**src/rtl/stage_branch_pkg.sv**
```systemverilog
// stage_branch_pkg: shared widths, branch decode constants and the commit qualifier
package stage_branch_pkg;
    localparam int DEF_WL_W  = 16;
    localparam int DEF_STG_W = 3;
    localparam logic [3:0] BR_DEC_00 = 4'b0001;
    localparam logic [3:0] BR_DEC_01 = 4'b0010;
    localparam logic [3:0] BR_DEC_10 = 4'b0100;
    localparam logic [3:0] BR_DEC_11 = 4'b1000;
    function automatic logic commit(input logic ct_n);
        return ~ct_n;
    endfunction
endpackage

```
**src/rtl/stage_branch_branch_reg.sv**
```systemverilog
// branch_reg: BR1/BR2 flops loaded from sign, overflow and zero tests of the write bus
module branch_reg
    import stage_branch_pkg::*;
#(
    parameter int WL_W = DEF_WL_W
) (
    input  logic            clock,
    input  logic            clr,
    input  logic            ce,
    input  logic [WL_W-1:0] wl,
    input  logic            tsgn,
    input  logic            tov,
    input  logic            tmz,
    input  logic            tpzg,
    output logic            br1,
    output logic            br2,
    output logic [3:0]      br_dec
);
    logic br1_nxt;
    logic br2_nxt;
    // next-state selection: BR1 both writers load the sign; BR2 writers ranked tov > tmz > tpzg
    always_comb begin
        br1_nxt = (tsgn || tov) ? wl[WL_W-1] : br1;
        br2_nxt = tov ? (wl[WL_W-1] ^ wl[WL_W-2]) : tmz ? (&wl) : tpzg ? ~(|wl) : br2;
    end
    // branch registers, cleared on restart, loaded only inside the CT window
    always_ff @(posedge clock) begin
        if (clr) begin
            br1 <= 1'b0;
            br2 <= 1'b0;
        end else if (ce) begin
            br1 <= br1_nxt;
            br2 <= br2_nxt;
        end
    end
    // one-hot decode of {br1,br2} for the crosspoint decoder
    always_comb begin
        br_dec = br1 ? (br2 ? BR_DEC_11 : BR_DEC_10) : (br2 ? BR_DEC_01 : BR_DEC_00);
    end
endmodule

```
**src/rtl/stage_branch.sv**
```systemverilog
// stage_branch: stage and branch registers stepping in lockstep with the CT/T12 timing
module stage_branch
    import stage_branch_pkg::*;
#(
    parameter int WL_W  = DEF_WL_W,
    parameter int STG_W = DEF_STG_W
) (
    input  logic             clock,
    input  logic             rst,
    input  logic             gojam,
    input  logic             ct_n,
    input  logic             t12_n,
    input  logic             nisq,
    input  logic [STG_W-1:0] st_set,
    input  logic [WL_W-1:0]  wl,
    input  logic             tsgn,
    input  logic             tov,
    input  logic             tmz,
    input  logic             tpzg,
    output logic [STG_W-1:0] stg,
    output logic [STG_W-1:0] stg_n,
    output logic [STG_W-1:0] stg_pend,
    output logic             br1,
    output logic             br1_n,
    output logic             br2,
    output logic             br2_n,
    output logic [3:0]       br_dec
);
    logic clr;
    logic ce;
    assign clr = rst || gojam;
    assign ce  = commit(ct_n);
    // stage bits accumulate during the cycle and commit at T12; nisq starts a fresh instruction
    always_ff @(posedge clock) begin
        if (clr) begin
            stg      <= '0;
            stg_pend <= '0;
        end else if (ce) begin
            if (t12_n) begin
                stg_pend <= stg_pend | st_set;
            end else begin
                stg      <= nisq ? '0 : (stg_pend | st_set);
                stg_pend <= '0;
            end
        end
    end
    branch_reg #(.WL_W(WL_W)) u_branch (
        .clock  (clock),
        .clr    (clr),
        .ce     (ce),
        .wl     (wl),
        .tsgn   (tsgn),
        .tov    (tov),
        .tmz    (tmz),
        .tpzg   (tpzg),
        .br1    (br1),
        .br2    (br2),
        .br_dec (br_dec)
    );
    // complemented views for the active-low decoder inputs
    always_comb begin
        stg_n = ~stg;
        br1_n = ~br1;
        br2_n = ~br2;
    end
endmodule

```
**config.mk**
```make
export PLATFORM = ihp-sg13g2
export DESIGN_NAME = stage_branch
export DESIGN_NICKNAME = d
export VERILOG_FILES = /design/src/rtl/stage_branch_pkg.sv /design/src/rtl/stage_branch_branch_reg.sv /design/src/rtl/stage_branch.sv
export SDC_FILE = /design/constraint.sdc
export NUM_CORES = 1
export LEC_CHECK = 0
export BUFFER_PORTS_ARGS = -buffer_cell sg13g2_buf_2
export CORE_AREA = 20 20 83 86
export CTS_CLUSTER_DIAMETER = 100
export DETAILED_ROUTE_END_ITERATION = 8
export DIE_AREA = 0 0 103 106
export PLACE_DENSITY = 0.51
export SYNTH_ARGS = -nofsm -noshare
export SYNTH_HDL_FRONTEND = slang
export SYNTH_SLANG_ARGS = --single-unit
```
**constraint.sdc**
```tcl
create_clock -name clock -period 1 [get_ports clock]
set_input_delay 0.1 -clock clock [delete_from_list [all_inputs] [get_ports clock]]
set_output_delay 0.1 -clock clock [all_outputs]
set_load 0.1 [all_outputs]
```
==> summary.md, run 1 <==
| Metric | Value |
|---|---|
| Status | `finished, final reports clean` |
| Global-route wire length before repair | `4030 um` |
| Peak VDD IR | `roughly 4200 uV` |
| Max-fanout violation count | `0` |
| YS warnings | `1` |
| CP Launch Type | `flip-flop` |
| XOR/XNOR share of the synthesized area | `1.59%` |
| Max-slew violations | `0` |
| Worst setup EP type | `primary output` |
| CTS tree | `done` |
| Simple-gate share of the synthesized area | `36.9%` |
| Post-synthesis mux area share | `under 10%` |
| Top delay family on crit path | `buffers and inverters` |
| CP arrival | `0.71 ns` |
| Max Cap Viol | `0` |
| Top area cells in the synthesized netlist | `dfrbpq_1 (43%), nor2_1 (10%), nor4_2 (7.2%)` |
| Final worst slack | `0.191 ns` |
| F_max | `about 1.2 GHz` |
| Layout cell share with drive strength beyond 1 | `52.5%` |
| Ys flop type | `dfrbpq_1` |
| Setup_tns | `0 ns` |
| Period utilization | `80.9%` |
| Unique masters post-synth | `21` |
| Chip Width | `103 um` |
| DP Worst Slack | `~0.084 ns` |
| Number of global-route vias before repair | `605` |
| # clock sinks | `8` |
| Hpwl dp | `around 2500 um` |
| Total routed wirelength | `~2800 um` |
| Crit-path max FO | `5` |
| Worst Tran Pin Value | `0.225 ns` |
| Sequential share of the synthesized area | `43.0%` |
| Synthesized cell area | `around 910 sq um` |
| Inserted Diodes | `0` |
| Worst path buffer plus inverter count | `2` |
| Die Area | `10900 sq um` |
| Pwr per Cell Area | `509 nW/um^2` |
| Post-Synthesis Cells | `62` |
| Static leakage | `149 nW` |
| Crit-path slowest cell | `dfrbpq_2` |
| Critical path, cell by cell | `inv_8 > nor2_2 > buf_2` |
| Chip height | `106 um` |
| All-Layer GR Usage | `under 10%` |
| RSZ-0062 raised after global routing | `no` |
| Crit path time final | `0.809 ns` |
| Tapcells inserted | `0` |
| CTS resizes | `0` |
| Row count | `16` |
| CTS root buf | `buf_2` |
| Vias after detailed routing | `roughly 580` |
| Largest area contributor in the netlist | `dfrbpq_1` |
| Critical path class | `flip-flop to primary output` |
| Synthesis-to-finish area growth | `59.6%` |
| Starting DRT DRC Count | `16` |
| CTS max path bufs | `2` |
| Max stage delay on crit path | `0.25 ns` |
| Final worst clock skew | `0.00555 ns` |
| Final nets | `148` |
| Syn avg cell area | `14.7 sq um` |
| Req. time, crit path | `0.90 ns` |
| Worst-Skew Late Latency | `approximately 0.15 ns` |
| Final setup fails | `0` |
| Count leader, synth | `nor2_1` |
| Compound-cell area share of the yosys netlist | `12.2%` |
| # Post-CTS Setup Buffers | `0` |
| Number of CTS-inserted buffers | `3` |
| Placed insts | `between 100 and 150` |
| Slew HR | `91.0%` |
| Final Non-Filler Cells | `118` |
| Routed Antenna Nets | `0` |
| Min-Delay Path Class | `primary input to flip-flop` |
| Commonest cells post-synth | `nor2_1 (13), dfrbpq_1 (8), inv_1 (6), o21ai_1 (6), nand2_1 (5)` |
| Initial antenna violation count | `0` |
| Ports | `46` |
| DR vias/cell | `between 4 and 5` |
| Hold_buf cts | `0` |
| H-tree depth | `1` |
| Starting Density | `24.1%` |
| Worst-path clk slew | `0.05 ns` |
| DR pass1 iterations | `2` |
| Hold slack | `0.137 ns` |
| #FFs+latches synth | `8` |
| CORE AREA | `3770 sq um` |
| IO buf count | `45` |
| Endpoints failing hold | `0` |
| Largest net degree at the start of global routing | `7` |
| Synth top area share | `between 40% and 50%` |
| Main combinational cell family by area after synthesis | `simple AND/OR/NAND/NOR gates` |
| Gp weighted congestion | `around 0.5` |
| Grt ovf | `0` |
| WL/cell | `23.6 um` |
| # DRC | `0` |
==> power breakdown <==
part           switching [W]  internal, W
logic              0.0000985    0.0000538
registers         0.00000584     0.000441
clock network      0.0000701    0.0000705
==> cell families (layout without fill, tap and decap cells) <==
| kind of cell | Yosys count | in the layout |
|---|---|---|
| buf+inv | 6 | 55 |
| compound gates | 11 | 11 |
| flops | 8 | 8 |
| other cells | 1 | 8 |
| mux | 1 | 1 |
| simple gates | 34 | 34 |
| xor+xnor | 1 | 1 |
==> per-layer routing <==
metal	global-route usage, %	vias up	routed length [um]
Metal1	-	328	-
Metal2	11.4	248	1970
Metal3	4.11	0	815
Metal4	0	0	0
Metal5	0	-	0
==> cells in the final DEF (no fill, tap or decap), types with 2 or more instances in the layout <==
cell      netlist  routed
a21oi_1         3       3
a221oi_1        2       2
buf_2           0      48
dfrbpq_1        8       6
dfrbpq_2        0       2
inv_2           0       3
inv_8           0       2
nand2_1         5       5
nand4_1         4       4
nor2_1         13       9
nor2_2          0       4
nor4_2          3       3
o21ai_1         6       6
tiehi           1       8
==> through the flow <==
step	util, %	power [W]	area (sq um)
floorplan	-	0.000541	1010
global placement	37.6	0.000604	1420
detailed placement	37.6	0.000606	1420
CTS	38.5	0.000747	1450
global route	38.5	0.000767	1450
finish	38.5	0.000740	1450
==> final cells by class <==
type | count | area, sq um
fillers | 258 | 2320
tie cells | 8 | 58.1
clock buffers | 4 | 34.5
multi-input cells | 47 | 494
flip-flops and latches | 8 | 396
repair buffers | 45 | 408
inverters | 6 | 63.5
==> flip-flops by register name (all words and copies together) (netlist names) <==
signal and count:
stg 3, u_branch.br2 1, u_branch.br1 1, stg_pend 3
==> final timing paths <==
kind	from	endpoint	slack (ns)	depth (start not counted)
min reg2reg	stg_pend[1]	stg_pend[1]	0.30	2
min	st_set[1]	stg_pend[1]	0.14	3
max reg2reg	u_branch.br2	u_branch.br2	0.35	2
max	u_branch.br2	br_dec[1]	0.19	3
==> worst register-to-register path: cells and delay by family, from the launching register on <==
kind | cells | stage delay [ns]
AO/OA/AOI/OAI | 2 | 0.26
flip-flops | 1 | 0.25
Note: power is estimated with default switching activity, not from simulation.
==> run 2: changes to the inputs <==
==> constraint.sdc (replaced) <==
create_clock -name clock -period 0.8 [get_ports clock]
set_input_delay 0.08 -clock clock [delete_from_list [all_inputs] [get_ports clock]]
set_output_delay 0.08 -clock clock [all_outputs]
set_load 0.1 [all_outputs]
==> run 2 against run 1 <==
Setup slack got worse by 0.14 ns. Clock power grew 11%. Core utilization grew 2.0 points. Largest cell class unchanged. Highest routed layer is now Metal4.
==> summary.md, run 2 (same netlist as run 1, synthesis figures left out) <==
| Metric | Value |
|---|---|
| Synthesis-to-finish area growth | `67.7%` |
| Layout cell share with drive strength beyond 1 | `50.8%` |
| F_max | `about 1.3 GHz` |
| H-tree depth | `1` |
| R2R Path End | `u_branch.br2` |
| R2R Setup Slk | `0.16 ns` |
| Critical path class | `flip-flop to primary output` |
| Static leakage | `about 140 nW` |
| # clock sinks | `8` |
| Number of global-route vias before repair | `641` |
| WL/cell | `23.7 um` |
| Vias after detailed routing | `approximately 590` |
| Number of CTS-inserted buffers | `3` |
| Max-slew violations | `0` |
| Die Area | `10900 sq um` |
| Fin util | `approximately two fifths` |
| DR vias/cell | `4.84` |
| Global-route wire length before repair | `4320 um` |
| Largest net degree at the start of global routing | `7` |
| Crit-path slowest cell | `dfrbpq_2` |
| Period utilization | `93.9%` |
| Max stage delay on crit path | `between 0.2 and 0.25 ns` |
| Max Cap Viol | `0` |
| Max-fanout violation count | `0` |
| Placed insts | `119` |
| DP Worst Slack | `-0.0680 ns` |
| CP arrival | `between 0.6 and 0.7 ns` |
| Worst Tran Pin Value | `0.220 ns` |
| Chip Width | `around 100 um` |
| # DRC | `0` |
| All-Layer GR Usage | `3.82%` |
| Gp weighted congestion | `0.519` |
| Starting DRT DRC Count | `12` |
| Critical path, cell by cell | `nor2_2 > buf_2` |
| Inserted Diodes | `0` |
| Final setup fails | `0` |
| Final Non-Filler Cells | `122` |
| Slew HR | `91.2%` |
| Worst path buffer plus inverter count | `1` |
| Worst-path clk slew | `~0.05 ns` |
| CORE AREA | `3770 sq um` |
| Top delay family on crit path | `flip-flops` |
| CTS root buf | `buf_2` |
| RR Startpoint | `u_branch.br2` |
| Chip height | `106 um` |
| Commonest cells after routing, fill and taps aside | `buf_2 (45), nor2_1 (9), tiehi (8)` |
| Leading cell type in the layout, fill and taps excluded | `buf_2` |
| Pwr Total | `0.000916 W` |
| Hold Path Cell Cnt | `3` |
| Req. time, crit path | `between 0.7 and 0.8 ns` |
| Hold path endpoint | `stg_pend[2]` |
| Status | `finished, final reports clean` |
| R2R depth | `2` |
| Worst-Skew Late Latency | `0.15 ns` |
| Final nets | `approximately 150` |
| Hold Path Origin | `st_set[2]` |
| DR pass1 iterations | `4` |
| IO buf count | `45` |
| Peak VDD IR | `3430 uV` |
| Regs by FF count | `stg (3), stg_pend (3)` |
| Endpoints failing hold | `0` |
| # fillers | `270` |
| Starting Density | `approximately 24%` |
| Pwr per Cell Area | `599 nW/um^2` |
| Final worst slack | `~0.05 ns` |
| Initial antenna violation count | `0` |
| CTS tree | `done` |
| Final worst clock skew | `about 0.0023 ns` |
| Tapcells inserted | `0` |
| Hpwl dp | `2610 um` |
| Min-Delay Path Class | `primary input to flip-flop` |
| Ports | `46` |
| CP Launch Type | `flip-flop` |
| Grt ovf | `0` |
| Crit-path max FO | `5` |
| RSZ-0062 raised after global routing | `no` |
| Routed Antenna Nets | `0` |
| Worst setup EP type | `primary output` |
| Total routed wirelength | `2890 um` |
| Crit path time final | `0.751 ns` |
| Row count | `16` |
| CTS max path bufs | `2` |
-- run 2: worst max path at each step --
stage	cells past startpoint	endpoint	start
2_1_floorplan	2	br_dec[1]	u_branch.br2
3_3_place_gp	5	u_branch.br2	wl[12]
3_5_place_dp	5	u_branch.br2	wl[4]
4_1_cts	3	br_dec[1]	u_branch.br2
5_1_grt	2	br_dec[0]	u_branch.br1
6_report	2	br_dec[0]	u_branch.br1
-- run 2: power breakdown --
group	switching [W]	internal, W
Combinational	0.000125	0.0000749
Clock	0.0000819	0.0000740
Sequential	0.00000796	0.000551
Total	0.000215	0.000700
-- run 2: layout make-up --
cell class | instances | area, sq um | share of cell area [%]
Timing Repair Buffer | 50 | 479 | 31.4
Multi-Input combinational cell | 47 | 494 | 32.3
Inverter | 6 | 74.4 | 4.87
Sequential cell | 8 | 396 | 25.9
Clock buffer | 3 | 27.2 | 1.78
Tie cell | 8 | 58.1 | 3.80
-- run 2: timing repair --
action                                  in CTS  in global routing
endpoints found under the setup margin       3                  2
gates resized for setup                      3                  2
hold buffers                                 0                  0
endpoints found under the hold margin        0                  0
setup buffers                                0                  0
gates cloned                                 0                  0
-- run 2: tightest hold or removal path: stages --
cell	delay, ns
buf_2	0.06
a21oi_1	0.07
nor2_1	0.03
-- run 2: routing by layer --
layer	track usage, %	routed length, um
Metal5	0	0
Metal4	0	52
Metal3	4.44	826
Metal2	12.0	2010
-- run 2: through the flow --
step	setup TNS (ns)	cell area, sq um	hold WS [ns]
after floorplan	-0.396	1020	0.209
final	0	1530	0.123
after global placement	-0.0611	1470	0.287
after CTS	0	1510	0.114
after global routing	0	1530	0.118
after detailed placement	-0.0680	1470	0.287
==> run 3: changes to the inputs <==
--- a/config.mk
+++ b/config.mk
@@ -10,6 +10,7 @@
 export CTS_CLUSTER_DIAMETER = 100
 export DETAILED_ROUTE_END_ITERATION = 8
 export DIE_AREA = 0 0 103 106
+export MAX_ROUTING_LAYER = Metal4
 export PLACE_DENSITY = 0.51
 export SYNTH_ARGS = -nofsm -noshare
 export SYNTH_HDL_FRONTEND = slang
==> run 3 against run 2 <==
Design area stayed put. Via count is 0.17% higher. Setup slack hardly changed. Sequential share of layout area stayed put. Core utilization stayed put. Register-to-register slack hardly changed. Critical path depth stayed put. Combinational power hardly changed. Clock power hardly changed. Sequential power hardly changed. Count of clock-buffer cells in the layout stayed put. Largest power group unchanged.
==> summary.md, run 3 (same netlist as run 1, synthesis figures left out) <==
| Metric | Value |
|---|---|
| Status | `finished, final reports clean` |
| Pwr Total | `0.000916 W` |
| Final nets | `153` |
| Endpoints failing hold | `0` |
| Vias after detailed routing | `592` |
| DP Worst Slack | `-0.0680 ns` |
| Initial antenna violation count | `0` |
| Grt ovf | `0` |
| CORE AREA | `around 3800 sq um` |
| Max Cap Viol | `0` |
| Final worst clock skew | `between 0.002 and 0.003 ns` |
| Crit-path max FO | `5` |
| Regs by FF count | `stg (3), stg_pend (3)` |
| Critical path class | `flip-flop to primary output` |
| Gp weighted congestion | `approximately 0.64` |
| CTS tree | `done` |
| Slew HR | `91.2%` |
| Starting Density | `~24%` |
| Total routed wirelength | `2880 um` |
| CP arrival | `0.67 ns` |
| Pwr per Cell Area | `599 nW/um^2` |
| RSZ-0062 raised after global routing | `no` |
| Hpwl dp | `between 2000 and 3000 um` |
| Peak VDD IR | `3440 uV` |
| Placed insts | `119` |
| # clock sinks | `8` |
| CTS max path bufs | `2` |
| Req. time, crit path | `0.72 ns` |
| Origin of the worst setup path | `u_branch.br1` |
| Final Non-Filler Cells | `122` |
| DR vias/cell | `4.85` |
| Number of global-route vias before repair | `646` |
| Row count | `16` |
| Commonest cells after routing, fill and taps aside | `buf_2 (45), nor2_1 (9), tiehi (8)` |
| Chip height | `about 110 um` |
| Hold slack | `between 0.1 and 0.15 ns` |
| Synthesis-to-finish area growth | `67.7%` |
| # DRC | `0` |
| Worst-path clk slew | `around 0.05 ns` |
| Ports | `46` |
| Max-fanout violation count | `0` |
| Worst-Skew Late Latency | `0.15 ns` |
| Inserted Diodes | `0` |
| Leading cell type in the layout, fill and taps excluded | `buf_2` |
| R2R depth | `2` |
| Starting DRT DRC Count | `10` |
| Final worst slack | `0.0488 ns` |
| # Post-CTS Setup Buffers | `0` |
| DR pass1 iterations | `4` |
| Number of CTS-inserted buffers | `3` |
| Global-route wire length before repair | `4320 um` |
| Layout cell share with drive strength beyond 1 | `50.8%` |
| IO buf count | `45` |
| H-tree depth | `1` |
| Chip Width | `103 um` |
| Worst Setup EP | `br_dec[0]` |
| Worst setup EP type | `primary output` |
| Period utilization | `93.9%` |
| Setup_tns | `0 ns` |
| F_max | `1.33 GHz` |
| Min-Delay Path Class | `primary input to flip-flop` |
| Max-slew violations | `0` |
| R2R Path End | `u_branch.br2` |
| Tapcells inserted | `0` |
| Worst Tran Pin Value | `~0.22 ns` |
| Crit path time final | `0.751 ns` |
| Die Area | `10900 sq um` |
| CTS root buf | `buf_2` |
| All-Layer GR Usage | `5.37%` |
| Static leakage | `between 100 and 150 nW` |
| RR Startpoint | `u_branch.br2` |
| Routed Antenna Nets | `0` |
| R2R Setup Slk | `0.16 ns` |
| Largest net degree at the start of global routing | `7` |
| Final setup fails | `0` |
| WL/cell | `23.6 um` |
| CP Launch Type | `flip-flop` |
==> run 3: metal layers <==
metal,vias up,global-route usage [%],part of all wire [%],routed length (um)
Metal1,340,-,-,-
Metal3,8,4.44,29,830
Metal4,0,0,1.9,56
Metal2,244,12.0,69,2000
Metal5,-,-,0,0
==> run 3: metrics by stage <==
stage               utilization (%)  instance area (sq um)
floorplan                         -                   1020
global placement               38.8                   1470
detailed placement             38.8                   1470
CTS                            40.0                   1510
global route                   40.5                   1530
finish                         40.5                   1530
==> run 3: worst max-delay path: stages (launching register included) <==
cell and delay, ns:
dfrbpq_2 0.24, nor2_2 0.06, buf_2 0.22
==> run 3: final cells by class <==
| class | count | area, sq um |
|---|---|---|
| Tie cell | 8 | 58.1 |
| Clock buffer | 3 | 27.2 |
| Sequential cell | 8 | 396 |
| Multi-Input combinational cell | 47 | 494 |
| Fill cell | 270 | 2250 |
| Timing Repair Buffer | 50 | 479 |
| Inverter | 6 | 74.4 |
==> run 3: what timing repair did <==
item	CTS	global route
pin swaps	0	0
hold buffers	0	0
setup endpoints to repair	3	2
gates resized for setup	3	2
==> run 3: worst min path at each step <==
stage | startpoint | end | slack (ns) | cells after the start
finish | st_set[2] | stg_pend[2] | 0.12 | 3
global route | st_set[2] | stg_pend[2] | 0.12 | 3
CTS | st_set[2] | stg_pend[2] | 0.11 | 3
detailed placement | st_set[2] | stg_pend[2] | 0.29 | 3
global placement | stg_pend[2] | stg_pend[2] | 0.29 | 2
floorplan | st_set[0] | stg_pend[0] | 0.21 | 2
==> run 3: power breakdown <==
part | total (W) | switching [W] | internal, W
registers | 0.000559 | 0.00000796 | 0.000552
clock network | 0.000156 | 0.0000819 | 0.0000740
logic | 0.000200 | 0.000125 | 0.0000749
